===== src/rtl/mul.sv =====
// Iterative 32-cycle shift-add multiplier producing a 64-bit {hi,lo} product.
// Signed (MULT) support is compiled in only when MUL_SIGNED_EN is defined.
module mul #(
    parameter int unsigned WIDTH = 32
) (
    input  logic             clk,
    input  logic             rst_n,
    input  logic [WIDTH-1:0] a,
    input  logic [WIDTH-1:0] b,
    input  logic             instr,
    input  logic             start,
    output logic             busy,
    output logic             done,
    output logic [WIDTH-1:0] lo,
    output logic [WIDTH-1:0] hi
);

    localparam int unsigned CW = $clog2(WIDTH);

    typedef enum logic {
        S_IDLE,
        S_RUN
    } state_e;

    state_e              state_q, state_d;
    logic [CW-1:0]       cnt_q, cnt_d;
    logic [WIDTH-1:0]    mcand_q, mcand_d;
    logic [2*WIDTH:0]    prod_q, prod_d;
    logic [WIDTH-1:0]    lo_q, lo_d;
    logic [WIDTH-1:0]    hi_q, hi_d;
    logic                done_q, done_d;

    logic [WIDTH-1:0]    mag_a, mag_b;
    logic [WIDTH:0]      sum;
    logic [2*WIDTH:0]    step;
    logic [2*WIDTH-1:0]  res;

`ifdef MUL_SIGNED_EN
    logic neg_q, neg_d;
`else
    logic unused_instr;
    assign unused_instr = instr;
`endif

    always_comb begin
        state_d = state_q;
        cnt_d   = cnt_q;
        mcand_d = mcand_q;
        prod_d  = prod_q;
        lo_d    = lo_q;
        hi_d    = hi_q;
        done_d  = 1'b0;
`ifdef MUL_SIGNED_EN
        neg_d   = neg_q;
        // Magnitudes stay exact for 0x80000000: -(2^31) reinterpreted unsigned is 2^31.
        mag_a   = (instr && a[WIDTH-1]) ? -a : a;
        mag_b   = (instr && b[WIDTH-1]) ? -b : b;
`else
        mag_a   = a;
        mag_b   = b;
`endif

        // Upper accumulator is WIDTH+1 bits so the add never overflows before the shift.
        sum  = prod_q[2*WIDTH:WIDTH] + {1'b0, (prod_q[0] ? mcand_q : '0)};
        step = {sum, prod_q[WIDTH-1:0]} >> 1;
`ifdef MUL_SIGNED_EN
        res  = neg_q ? -step[2*WIDTH-1:0] : step[2*WIDTH-1:0];
`else
        res  = step[2*WIDTH-1:0];
`endif

        case (state_q)
            S_IDLE: begin
                if (start) begin
                    mcand_d = mag_a;
                    prod_d  = {{(WIDTH+1){1'b0}}, mag_b};
                    cnt_d   = '0;
                    state_d = S_RUN;
`ifdef MUL_SIGNED_EN
                    neg_d   = instr & (a[WIDTH-1] ^ b[WIDTH-1]);
`endif
                end
            end
            S_RUN: begin
                prod_d = step;
                cnt_d  = cnt_q + 1'b1;
                if (cnt_q == CW'(WIDTH-1)) begin
                    lo_d    = res[WIDTH-1:0];
                    hi_d    = res[2*WIDTH-1:WIDTH];
                    done_d  = 1'b1;
                    cnt_d   = '0;
                    state_d = S_IDLE;
                end
            end
            default: state_d = S_IDLE;
        endcase
    end

    always_ff @(posedge clk or negedge rst_n) begin
        if (!rst_n) begin
            state_q <= S_IDLE;
            cnt_q   <= '0;
            mcand_q <= '0;
            prod_q  <= '0;
            lo_q    <= '0;
            hi_q    <= '0;
            done_q  <= 1'b0;
`ifdef MUL_SIGNED_EN
            neg_q   <= 1'b0;
`endif
        end else begin
            state_q <= state_d;
            cnt_q   <= cnt_d;
            mcand_q <= mcand_d;
            prod_q  <= prod_d;
            lo_q    <= lo_d;
            hi_q    <= hi_d;
            done_q  <= done_d;
`ifdef MUL_SIGNED_EN
            neg_q   <= neg_d;
`endif
        end
    end

    assign busy = (state_q == S_RUN);
    assign done = done_q;
    assign lo   = lo_q;
    assign hi   = hi_q;

endmodule


===== config.mk =====
export PLATFORM = ihp-sg13g2
export DESIGN_NAME = mul
export DESIGN_NICKNAME = d
export VERILOG_FILES = /design/src/rtl/mul.sv
export SDC_FILE = /design/constraint.sdc
export NUM_CORES = 1
export LEC_CHECK = 0
export CELL_PAD_IN_SITES_DETAIL_PLACEMENT = 1
export CELL_PAD_IN_SITES_GLOBAL_PLACEMENT = 1
export CORE_MARGIN = 18
export CORE_UTILIZATION = 39
export CTS_BUF_LIST = sg13g2_buf_16
export DETAILED_ROUTE_END_ITERATION = 12
export DONT_BUFFER_PORTS = 1
export PLACE_DENSITY_LB_ADDON = 0.1
export RECOVER_POWER = 50
export REMOVE_ABC_BUFFERS = 1
export SYNTH_ARGS = -nofsm -noshare
export SYNTH_HDL_FRONTEND = slang
export SYNTH_SLANG_ARGS = --single-unit

===== constraint.sdc =====
create_clock -name clk -period 3 [get_ports clk]
set_input_delay 0.3 -clock clk [delete_from_list [all_inputs] [get_ports clk]]
set_output_delay 0.3 -clock clk [all_outputs]
set_load 0.02 [all_outputs]

Word level (Yosys, flattened, before mapping) --
Cells that the tools add are included.
Word-level totals: logic and storage cells 25, output and inout bits 66, input bits 68, register bits after elaboration 168
Cells by class: bitwise logic cells 1, muxes and demuxes 11, eq/ne operators 2, $add $sub $neg 2, reduce and logical (&&, ||, !) cells 2
Operators by type and width (number):
- $pmux W65 S2 | 1
- $mux W65 | 1
- $add A33 B32 Y33 | 1
- $mux W32 | 1
- $mux W5 | 2
- $pmux W5 S2 | 1
- $add A5 B1 Y5 const B | 1
- $eq A5 B5 Y1 const B | 1
- $mux W1 | 4
- $reduce_and A2 Y1 | 2
- $ne A2 B2 Y1 const B | 1
- $pmux W1 S2 | 1
- $not A1 Y1 | 1

Logic depth before layout (Yosys ltp) --
Gate-level depths: netlist (run 1).
word-level depth 3, depth in mapped cells 15, gate-level depth less buffers 11

Worst setup path after synthesis (run 1) --
OpenSTA, ideal clock, no wires.
kind register to register, start point reg prod_q[0], end point reg hi_q[29], in the netlist hi[29], stages on the path, launching flop included 14, period minus slack after synthesis 1.811 ns, path slack 1.189 ns, data required time 2.878 ns, setup time 0.122 ns, data arrival time 1.689 ns, path buffers 2, cells stage by stage dfrbpq_1 > buf_8 > buf_8 > nor2b_1 > nand4_1 > nand3_1 > and4_1 > a221oi_1 > o21ai_1 > a21oi_1 > a221oi_1 > nor2_1 > xnor2_1 > mux2_1
On the way: cells in the longest elaborated chain, start to end 2
Ends and longest elaborated chain:
- from (decl) | RTL line 28 | logic [2*WIDTH:0] prod_q, prod_d;
- from (signal assigned) | RTL line 115 | prod_q <= prod_d;
- $mux W32 | RTL line 64 | sum = prod_q[2*WIDTH:WIDTH] + {1'b0, (prod_q[0] ? mcand_q : '0)};
- $add A33 B32 Y33 | RTL line 64
- to (signal assigned) | RTL line 117 | hi_q <= hi_d;
- to (decl) | RTL line 30 | logic [WIDTH-1:0] hi_q, hi_d;
Every way passes these cells. A chain may end at the register's enable or synchronous reset.

Worst setup path in the final report (run 1) --
start point reg prod_q[0], end point reg prod_q[63]
On the way: cells in the longest elaborated chain, start to end 3
Ends and longest elaborated chain:
- $mux W32 | RTL line 64
- $add A33 B32 Y33 | RTL line 64
- $pmux W65 S2 | RTL line 72 | case (state_q)
Every way passes these cells.

==> results of run 1 <==
==> how the worst max path moves through the flow <==
stage               from         end  slack [ps]  depth (start not counted)
2_1_floorplan       busy      hi[27]       -1940                          7
3_3_place_gp   prod_q[0]      hi[30]         410                         12
3_5_place_dp   prod_q[0]  prod_q[63]         380                         13
4_1_cts        prod_q[0]  prod_q[51]         360                         13
5_1_grt        prod_q[0]  prod_q[61]          70                         13
6_report       prod_q[0]  prod_q[63]         440                         13
==> stage by stage <==
| stage | std cells | hold WS [ps] |
|---|---|---|
| after floorplan | 1013 | 274 |
| after global placement | 1102 | 283 |
| after detailed placement | 1102 | 289 |
| after CTS | 1158 | 64.0 |
| after global routing | 1158 | 58.7 |
| final | 1158 | 104 |
==> state kept, by name (all words and copies together) (netlist names) <==
name / count
prod_q: 64
cnt_q: 5
lo: 32
mcand_q: 32
hi: 32
done: 1
busy: 1
==> logic make-up (layout without fill, tap and decap cells) <==
| group | Yosys count | count (layout) | share of synthesized area [%] |
|---|---|---|---|
| muxes | 80 | 80 | 8.18 |
| AOI/OAI and AO/OA | 286 | 286 | 16.0 |
| and+or+nand+nor | 374 | 374 | 17.7 |
| buffers and inverters | 146 | 183 | 6.50 |
| xor gates and xnor gates | 68 | 68 | 5.56 |
| DFF | 167 | 167 | 46.1 |
==> critical path: stages, from the launching register on <==
cell and delay [ps]:
dfrbpq_1 260, buf_1 170, buf_1 160, buf_1 170, buf_1 160, nand4_1 110
nand3_1 100, nand4_1 100, o21ai_1 280, a21oi_1 210, a221oi_1 340, a22oi_1 180
o21ai_1 120, a21o_1 90
==> placed cells by master, fill, tap and decap left out, drive strengths merged, types with 25 or more instances in the layout <==
cell type	synthesis	layout
inv	38	45
a21o	25	25
nor2b	64	64
o21ai	141	141
nor2	38	38
dfrbpq	167	167
and2	28	28
nand3	36	36
a21oi	75	75
xnor2	43	43
nand2	145	145
a22oi	28	28
mux2	80	80
buf	108	138
xor2	25	25
==> area by class of cell <==
type                    instances  area [um2]
fillers                      2983       25400
multi-input cells             808        8420
flip-flops and latches        167        8180
clock buffers                  49        2220
repair buffers                 89         646
inverters                      38         207
clock inverters                 7        38.1
==> power groups by stage <==
stage | sequential (mW) | combinational (mW) | clock [mW]
final | 5.37 | 3.33 | 3.28
after CTS | 5.41 | 3.37 | 3.33
after global placement | 5.42 | 3.29 | 0
after global routing | 5.52 | 3.79 | 3.44
after floorplan | 5.34 | 2.45 | 0
after detailed placement | 5.43 | 3.34 | 0
==> layer usage <==
metal	global-route usage [%]	share of wire, %	vias to the layer above	routed length, um
Metal5	0	0	-	0
Metal4	0	0.94	0	343
Metal2	18.8	52	3463	18900
Metal3	13.4	48	46	17400
Metal1	-	-	4017	-
==> impl_metrics.json, run 1 <==
{
  "synth_cells": 1121,
  "placed_area_um2": 17500,
  "synth_top_area_share_pct": 46.1,
  "clock_latency_ps": 290,
  "status": "finished, violations left",
  "post-route-util_pct": 43.7,
  "n_antenna_cell": 0,
  "drt_iter0_markers": 265,
  "grt_pass1_wl_mm": 57.9,
  "root_buffer": "buf_16",
  "dp_hpwl_mm": 26.1,
  "portBuffers": 0,
  "ys_types": 31,
  "r2r_start": "prod_q[0]",
  "synth_commonest_cells": "167 x dfrbpq_1, 145 x nand2_1, 141 x o21ai_1",
  "skew_ps": 9.96,
  "critPathMaxFanout": 7,
  "routabilityCongestion": 0.481,
  "power_mw": 12.0,
  "yosysMostFrequentCell": "dfrbpq_1",
  "clkPwrFrac_pct": 27.4,
  "ant_nets": 0,
  "internal_power_mw": 8.44,
  "period_minus_slack_ps": 2560,
  "crit_arrival_ps": 2740,
  "grt_pass1_vias": 8319,
  "setup_violations": 0,
  "wl_mm": 36.7,
  "worstMarginPinSlew_ps": 472,
  "via_count": 7526,
  "vdd_ir_drop_max_uv": 12700,
  "cts_resized": 0,
  "power_density_nw_per_um2": 608,
  "crit_type": "reg -> reg",
  "sw_frac_of_total_pct": 29.5,
  "yosysSeqAreaShare_pct": 46.1,
  "grt_usage_pct": 7.93,
  "ff2ff_path_depth": 13,
  "grt_overflow": 0,
  "syn2layout_area_growth_pct": 11.0,
  "start_util_pct": 39.4,
  "pwr-share-comb_pct": 27.8,
  "fmax_ghz": 0.390,
  "power.leakage_nw": 1630,
  "synth_area_um2": 17800,
  "core.rowCount": 56,
  "post-route-period-util_pct": 85.4,
  "hold_path_end": "prod_q[57]",
  "cts_tree": "built",
  "die_area_um2": 62200,
  "worstPathRequired_ps": 3170,
  "wl_per_cell_um": 31.7,
  "die_x_um": 249,
  "setup_slack_ps": 437,
  "syn_area_per_cell_um2": 15.8,
  "clkSinkCount": 167,
  "hold_class": "in -> reg",
  "relSlewSlack_pct": 81.2,
  "post-cts-setup-buffers": 0,
  "via_per_inst": 6.50,
  "post-route-drc-count": 0,
  "antenna_found_initial": 0,
  "nNetsFinal": 1221,
  "tns_ps": 0,
  "yosysWarnings": 1,
  "worst_hold_path.num_cells": 1,
  "cts_hold_buf": 0,
  "nWellTaps": 0,
  "drive_gt1_share_pct": 4.40,
  "place_ws_ps": 376,
  "ys_ff_latch": 167,
  "violations": "fanout limit",
  "finalHoldViolCount": 0,
  "cts.path.max_buffers": 3,
  "grt_max_degree": 168,
  "numCtsBuffers": 49,
  "pin_count": 134,
  "drv_fanout": 1,
  "rsz0062_at_grt": "false",
  "critPathLaunchType": "flip-flop",
  "end_kind": "flip-flop",
  "rrSetupSlack_ps": 440,
  "die_h_um": 249,
  "switchingPower_mw": 3.54,
  "synth_top_area_cell": "dfrbpq_1",
  "synthTopCellsByArea": "dfrbpq_1 46%, mux2_1 8.2%, o21ai_1 7.2%",
  "maxSlewViolCount": 0,
  "seq_power_share_pct": 44.8,
  "regToRegEndpoint": "prod_q[63]",
  "fin_area_um2": 19700,
  "h-tree-depth": 5,
  "drv_cap": 0,
  "ys.flop_type": "dfrbpq_1",
  "coreArea_um2": 45100,
  "clk_pin_slew_worst_paths_ps": 20,
  "hold_start": "start",
  "dr.pass1.iters": 4
}
No activity file was read; power rests on OpenSTA's default activity.
==> inputs of run 2 (changes only) <==
--- a/config.mk
+++ b/config.mk
@@ -9,7 +9,7 @@
 export CELL_PAD_IN_SITES_GLOBAL_PLACEMENT = 1
 export CORE_MARGIN = 18
 export CORE_UTILIZATION = 39
-export CTS_BUF_LIST = sg13g2_buf_16
+export CTS_BUF_LIST = sg13g2_buf_4
 export DETAILED_ROUTE_END_ITERATION = 12
 export DONT_BUFFER_PORTS = 1
 export PLACE_DENSITY_LB_ADDON = 0.1
==> constraint.sdc (replaced) <==
create_clock -name clk -period 3 [get_ports clk]
set_input_delay 0.6 -clock clk [delete_from_list [all_inputs] [get_ports clk]]
set_output_delay 0.6 -clock clk [all_outputs]
set_load 0.02 [all_outputs]
==> impl_metrics.json, run 2 (synthesis gave the netlist of run 1 again) <==
{
  "finalHoldViolCount": 0,
  "cts_hold_buf": 0,
  "cp_top_family": "compound AO/OA/AOI/OAI gates",
  "die_h_um": 249,
  "core.rowCount": 56,
  "worstMarginPinSlew_ps": 492,
  "die_x_um": 249,
  "global_route.usage.metal2_pct": 18.1,
  "fmax_ghz": 0.382,
  "final_cell_mix": "167 x dfrbpq_1, 145 x nand2_1, 141 x o21ai_1, 81 x buf_1, 80 x mux2_1",
  "use_metal3_pct": 13.9,
  "grt_overflow": 0,
  "clk_pin_slew_worst_paths_ps": 50,
  "setup_slack_ps": 379,
  "top_usage_layer": "Metal2",
  "drv_fanout": 1,
  "wl_mm": 36.6,
  "crit_arrival_ps": 2900,
  "rsz0062_at_grt": "false",
  "nNetsFinal": 1218,
  "grt_usage_pct": 7.90,
  "power_density_nw_per_um2": 544,
  "grt_pass1_vias": 8434,
  "place_ws_ps": 357,
  "crit_path_cell_trace": "buf_8, buf_1, buf_1, buf_1, nand4_1, nand3_1, nand4_1, o21ai_1, a21oi_1, a221oi_1, nor2_1, xnor2_1, mux2_1",
  "cts.path.max_buffers": 3,
  "largest_register": "prod_q",
  "cp_common_cell": "buf_1",
  "largest_reg_flops": 64,
  "vdd_ir_drop_max_uv": 14400,
  "slowest_stage": "a221oi_1",
  "h-tree-depth": 5,
  "status": "finished, violations left",
  "grt_pass1_wl_mm": 57.7,
  "end_kind": "flip-flop",
  "crit_type": "reg -> reg",
  "max_stage_delay_ps": 350,
  "placed_area_um2": 17500,
  "period_minus_slack_ps": 2620,
  "wl_per_cell_um": 31.7,
  "worstPathRequired_ps": 3280,
  "fin_area_um2": 18200,
  "via_count": 7452,
  "final_common_cell": "dfrbpq_1",
  "post-route-drc-count": 0,
  "ant_nets": 0,
  "critPathMaxFanout": 8,
  "post-route-period-util_pct": 87.4,
  "via_per_inst": 6.45,
  "portBuffers": 0,
  "violations": "fanout limit",
  "clock_latency_ps": 390,
  "nWellTaps": 0,
  "drt_iter0_markers": 293,
  "clkSinkCount": 167,
  "antenna_found_initial": 0,
  "power.leakage_nw": 1670,
  "cts_tree": "built",
  "hold_class": "reg -> reg",
  "dp_hpwl_mm": 26.1,
  "coreArea_um2": 45100,
  "start_util_pct": 39.4,
  "skew_ps": 11.7,
  "drive_gt1_share_pct": 4.85,
  "grt_max_degree": 168,
  "dr.pass1.iters": 4,
  "syn2layout_area_growth_pct": 2.53,
  "grtUsagemetal4_pct": 0,
  "post-cts-setup-buffers": 0,
  "tns_ps": 0,
  "setup_violations": 0,
  "cts_resized": 0,
  "root_buffer": "buf_4",
  "routabilityCongestion": 0.484,
  "crit_buf_inv": 4,
  "pin_count": 134,
  "critPathLaunchType": "flip-flop",
  "die_area_um2": 62200,
  "maxSlewViolCount": 0,
  "numCtsBuffers": 49,
  "drv_cap": 0,
  "n_antenna_cell": 0,
  "relSlewSlack_pct": 80.4
}
run 2: changes by cell type in the layout (fill, tap and decap cells not counted):
cell    change
buf_8       +1
buf_2       +4
buf_1       -8
buf_16     -49
buf_4      +49
run 2: layer usage:
metal,share of wire [%],vias to the layer above,wire (um)
Metal1,-,3997,-
Metal2,51,3417,18800
Metal3,48,38,17700
Metal4,0.38,0,139
Metal5,0,-,0
run 2: worst reg2reg max path, stage by stage, from the launching register on:
cell	delay, ps
dfrbpq_1	300
buf_8	140
buf_1	170
buf_1	180
buf_1	160
nand4_1	110
nand3_1	100
nand4_1	110
o21ai_1	260
a21oi_1	210
a221oi_1	360
nor2_1	140
xnor2_1	140
mux2_1	120
run 2: worst paths after layout:
path | slack, ps | from | cells past startpoint | endpoint
setup / recovery | 380 | prod_q[0] | 13 | hi[29]
hold / removal | 300 | prod_q[5] | 2 | prod_q[4]
setup reg to reg | 380 | prod_q[0] | 13 | hi[29]
hold reg to reg | 300 | prod_q[5] | 2 | prod_q[4]
max in group asynchronous | 2520 | rst_n | 0 | prod_q[28]
min in group asynchronous | 330 | rst_n | 0 | hi[31]
run 2: through the flow:
stage | utilization [%] | power (mW) | instances | hold slack, ps
finish | 40.4 | 9.91 | 1155 | 295
global route | 40.4 | 10.7 | 1155 | 234
CTS | 40.4 | 10.0 | 1155 | 263
detailed placement | 38.7 | 8.79 | 1099 | 289
global placement | 38.7 | 8.73 | 1099 | 281
floorplan | - | 7.79 | 1013 | 274
run 2: area by class of cell:
type | instances | area, um2
clock buffer | 49 | 711
clock inverter | 7 | 38.1
fill | 3118 | 26900
sequential | 167 | 8180
multi-input combinational | 808 | 8420
timing repair buffer | 86 | 648
inverter | 38 | 207
run 2: power by group:
part | switching (mW) | total (mW) | internal [mW]
clock | 0.603 | 1.21 | 0.605
sequential | 0.875 | 5.36 | 4.49
combinational | 1.76 | 3.33 | 1.57
==> inputs of run 3 (changes only) <==
==> constraint.sdc (replaced) <==
create_clock -name clk -period 2.85 [get_ports clk]
set_input_delay 0.57 -clock clk [delete_from_list [all_inputs] [get_ports clk]]
set_output_delay 0.57 -clock clk [all_outputs]
set_load 0.02 [all_outputs]
==> impl_metrics.json, run 3 (synthesis gave the netlist of run 1 again) <==
{
  "largest_reg_flops": 64,
  "dr.pass1.iters": 4,
  "maxSlewViolCount": 0,
  "power_density_nw_per_um2": 571,
  "power_mw": 10.4,
  "crit_type": "reg -> reg",
  "drt_iter0_markers": 281,
  "place_ws_ps": 164,
  "final_cell_mix": "167 x dfrbpq_1, 145 x nand2_1, 141 x o21ai_1, 87 x buf_1, 80 x mux2_1",
  "via_count": 7568,
  "internal_power_mw": 7.01,
  "grt_pass1_wl_mm": 57.1,
  "numCtsBuffers": 49,
  "final_common_cell": "dfrbpq_1",
  "worst_hold_slack_ps": 264,
  "pwr-share-comb_pct": 33.5,
  "critPathMaxFanout": 8,
  "ant_nets": 0,
  "metal2Wirelength_mm": 19.0,
  "clock_latency_ps": 400,
  "skew_ps": 18.4,
  "die_x_um": 249,
  "via_per_inst": 6.53,
  "portBuffers": 0,
  "crit_path_cell_trace": "buf_1, buf_1, o21ai_1, nand2_1, o21ai_1, and4_1, a221oi_1, nor2_1, a221oi_1, o21ai_1, a22oi_1, xor2_1, mux2_1",
  "routabilityCongestion": 0.482,
  "metal3_length_mm": 17.2,
  "dp_hpwl_mm": 26.0,
  "setup_violations": 0,
  "crit_arrival_ps": 2780,
  "regArea_um2": 8180,
  "die_area_um2": 62200,
  "fin_area_um2": 18200,
  "cp_common_cell": "o21ai_1",
  "start_util_pct": 39.4,
  "clkSinkCount": 167,
  "cts_hold_buf": 0,
  "drv_cap": 0,
  "syn2layout_area_growth_pct": 2.60,
  "placed_area_um2": 17400,
  "h-tree-depth": 5,
  "seq_power_share_pct": 54.4,
  "n_antenna_cell": 0,
  "vdd_ir_drop_max_uv": 7640,
  "nWellTaps": 0,
  "nFillCells": 3127,
  "hold_class": "in -> reg",
  "relSlewSlack_pct": 80.7,
  "nNetsFinal": 1222,
  "wl_metal4_um": 116,
  "worstMarginPinSlew_ps": 485,
  "fmax_ghz": 0.400,
  "grt_usage_pct": 7.79,
  "power.leakage_nw": 1670,
  "grt_overflow": 0,
  "critPathLaunchType": "flip-flop",
  "slowest_stage": "a221oi_1",
  "cts.path.max_buffers": 3,
  "top_layer": "Metal4",
  "die_h_um": 249,
  "clk_pin_slew_worst_paths_ps": 60,
  "max_stage_delay_ps": 420,
  "post-route-drc-count": 0,
  "drive_gt1_share_pct": 4.66,
  "post-route-period-util_pct": 87.8,
  "antenna_found_initial": 0,
  "root_buffer": "buf_4",
  "cts_tree": "built",
  "coreArea_um2": 45100,
  "sw_frac_of_total_pct": 32.7,
  "largest_register": "prod_q",
  "post-cts-setup-buffers": 0,
  "switchingPower_mw": 3.40,
  "wl_mm": 36.3,
  "violations": "fanout limit",
  "pin_count": 134,
  "clkPwrFrac_pct": 12.1,
  "worst_hold_path.num_cells": 2,
  "period_minus_slack_ps": 2500,
  "finalHoldViolCount": 0,
  "setup_slack_ps": 347,
  "grt_pass1_vias": 8304,
  "status": "finished, violations left",
  "end_kind": "flip-flop",
  "multi_input_area_um2": 8420,
  "worstPathRequired_ps": 3130,
  "drv_fanout": 1,
  "grt_max_degree": 168,
  "cts_resized": 0,
  "wl_per_cell_um": 31.3,
  "ff2ff_path_depth": 13,
  "core.rowCount": 56
}
-- run 3: cell types whose count changed in the layout (fill, tap and decap cells not counted), sizes merged --
| cell | change |
|---|---|
| buf | +4 |
-- run 3: per-stage QoR --
| step | util [%] | TNS [ps] | instances |
|---|---|---|---|
| after global placement | 38.7 | 0 | 1099 |
| after global routing | 40.4 | -39.4 | 1159 |
| after floorplan | - | -94610 | 1013 |
| final | 40.4 | 0 | 1159 |
| after detailed placement | 38.7 | 0 | 1099 |
| after CTS | 40.3 | 0 | 1155 |
-- run 3: power groups by stage --
stage / clock network, mW / logic, mW / registers [mW]
final: 1.26 / 3.49 / 5.66
after global routing: 1.41 / 3.97 / 5.81
after CTS: 1.30 / 3.51 / 5.70
after detailed placement: 0 / 3.48 / 5.74
after global placement: 0 / 3.44 / 5.73
after floorplan: 0 / 2.58 / 5.62
-- run 3: final cells by class --
type | count | area share, %
repair buffers | 90 | 3.62
clock buffers | 49 | 3.90
clock inverters | 7 | 0.209
inverters | 38 | 1.14
flip-flops and latches | 167 | 44.9
multi-input cells | 808 | 46.2
-- run 3: per-layer routing --
layer | global-route usage [%] | vias to the layer above
Metal2 | 18.3 | 3527
Metal4 | 0 | 0
Metal5 | 0 | -
Metal1 | - | 4007
Metal3 | 13.3 | 34
-- run 3: worst paths after layout --
check	from	endpoint	slack, ps
max in group asynchronous	rst_n	lo[2]	2410
worst max-delay path	prod_q[0]	prod_q[53]	350
worst max register to register	prod_q[0]	prod_q[53]	350
worst min register to register	prod_q[14]	prod_q[13]	300
worst min-delay path	a[30]	mcand_q[30]	260
min in group asynchronous	rst_n	hi[31]	290
-- run 3: worst max-delay path: cells and delay by family, from the launching register on --
family | cells | cell delay, ps
buf+inv | 2 | 390
xor+xnor | 1 | 160
mux | 1 | 120
compound gates | 6 | 1090
simple gates | 3 | 290
flops | 1 | 330
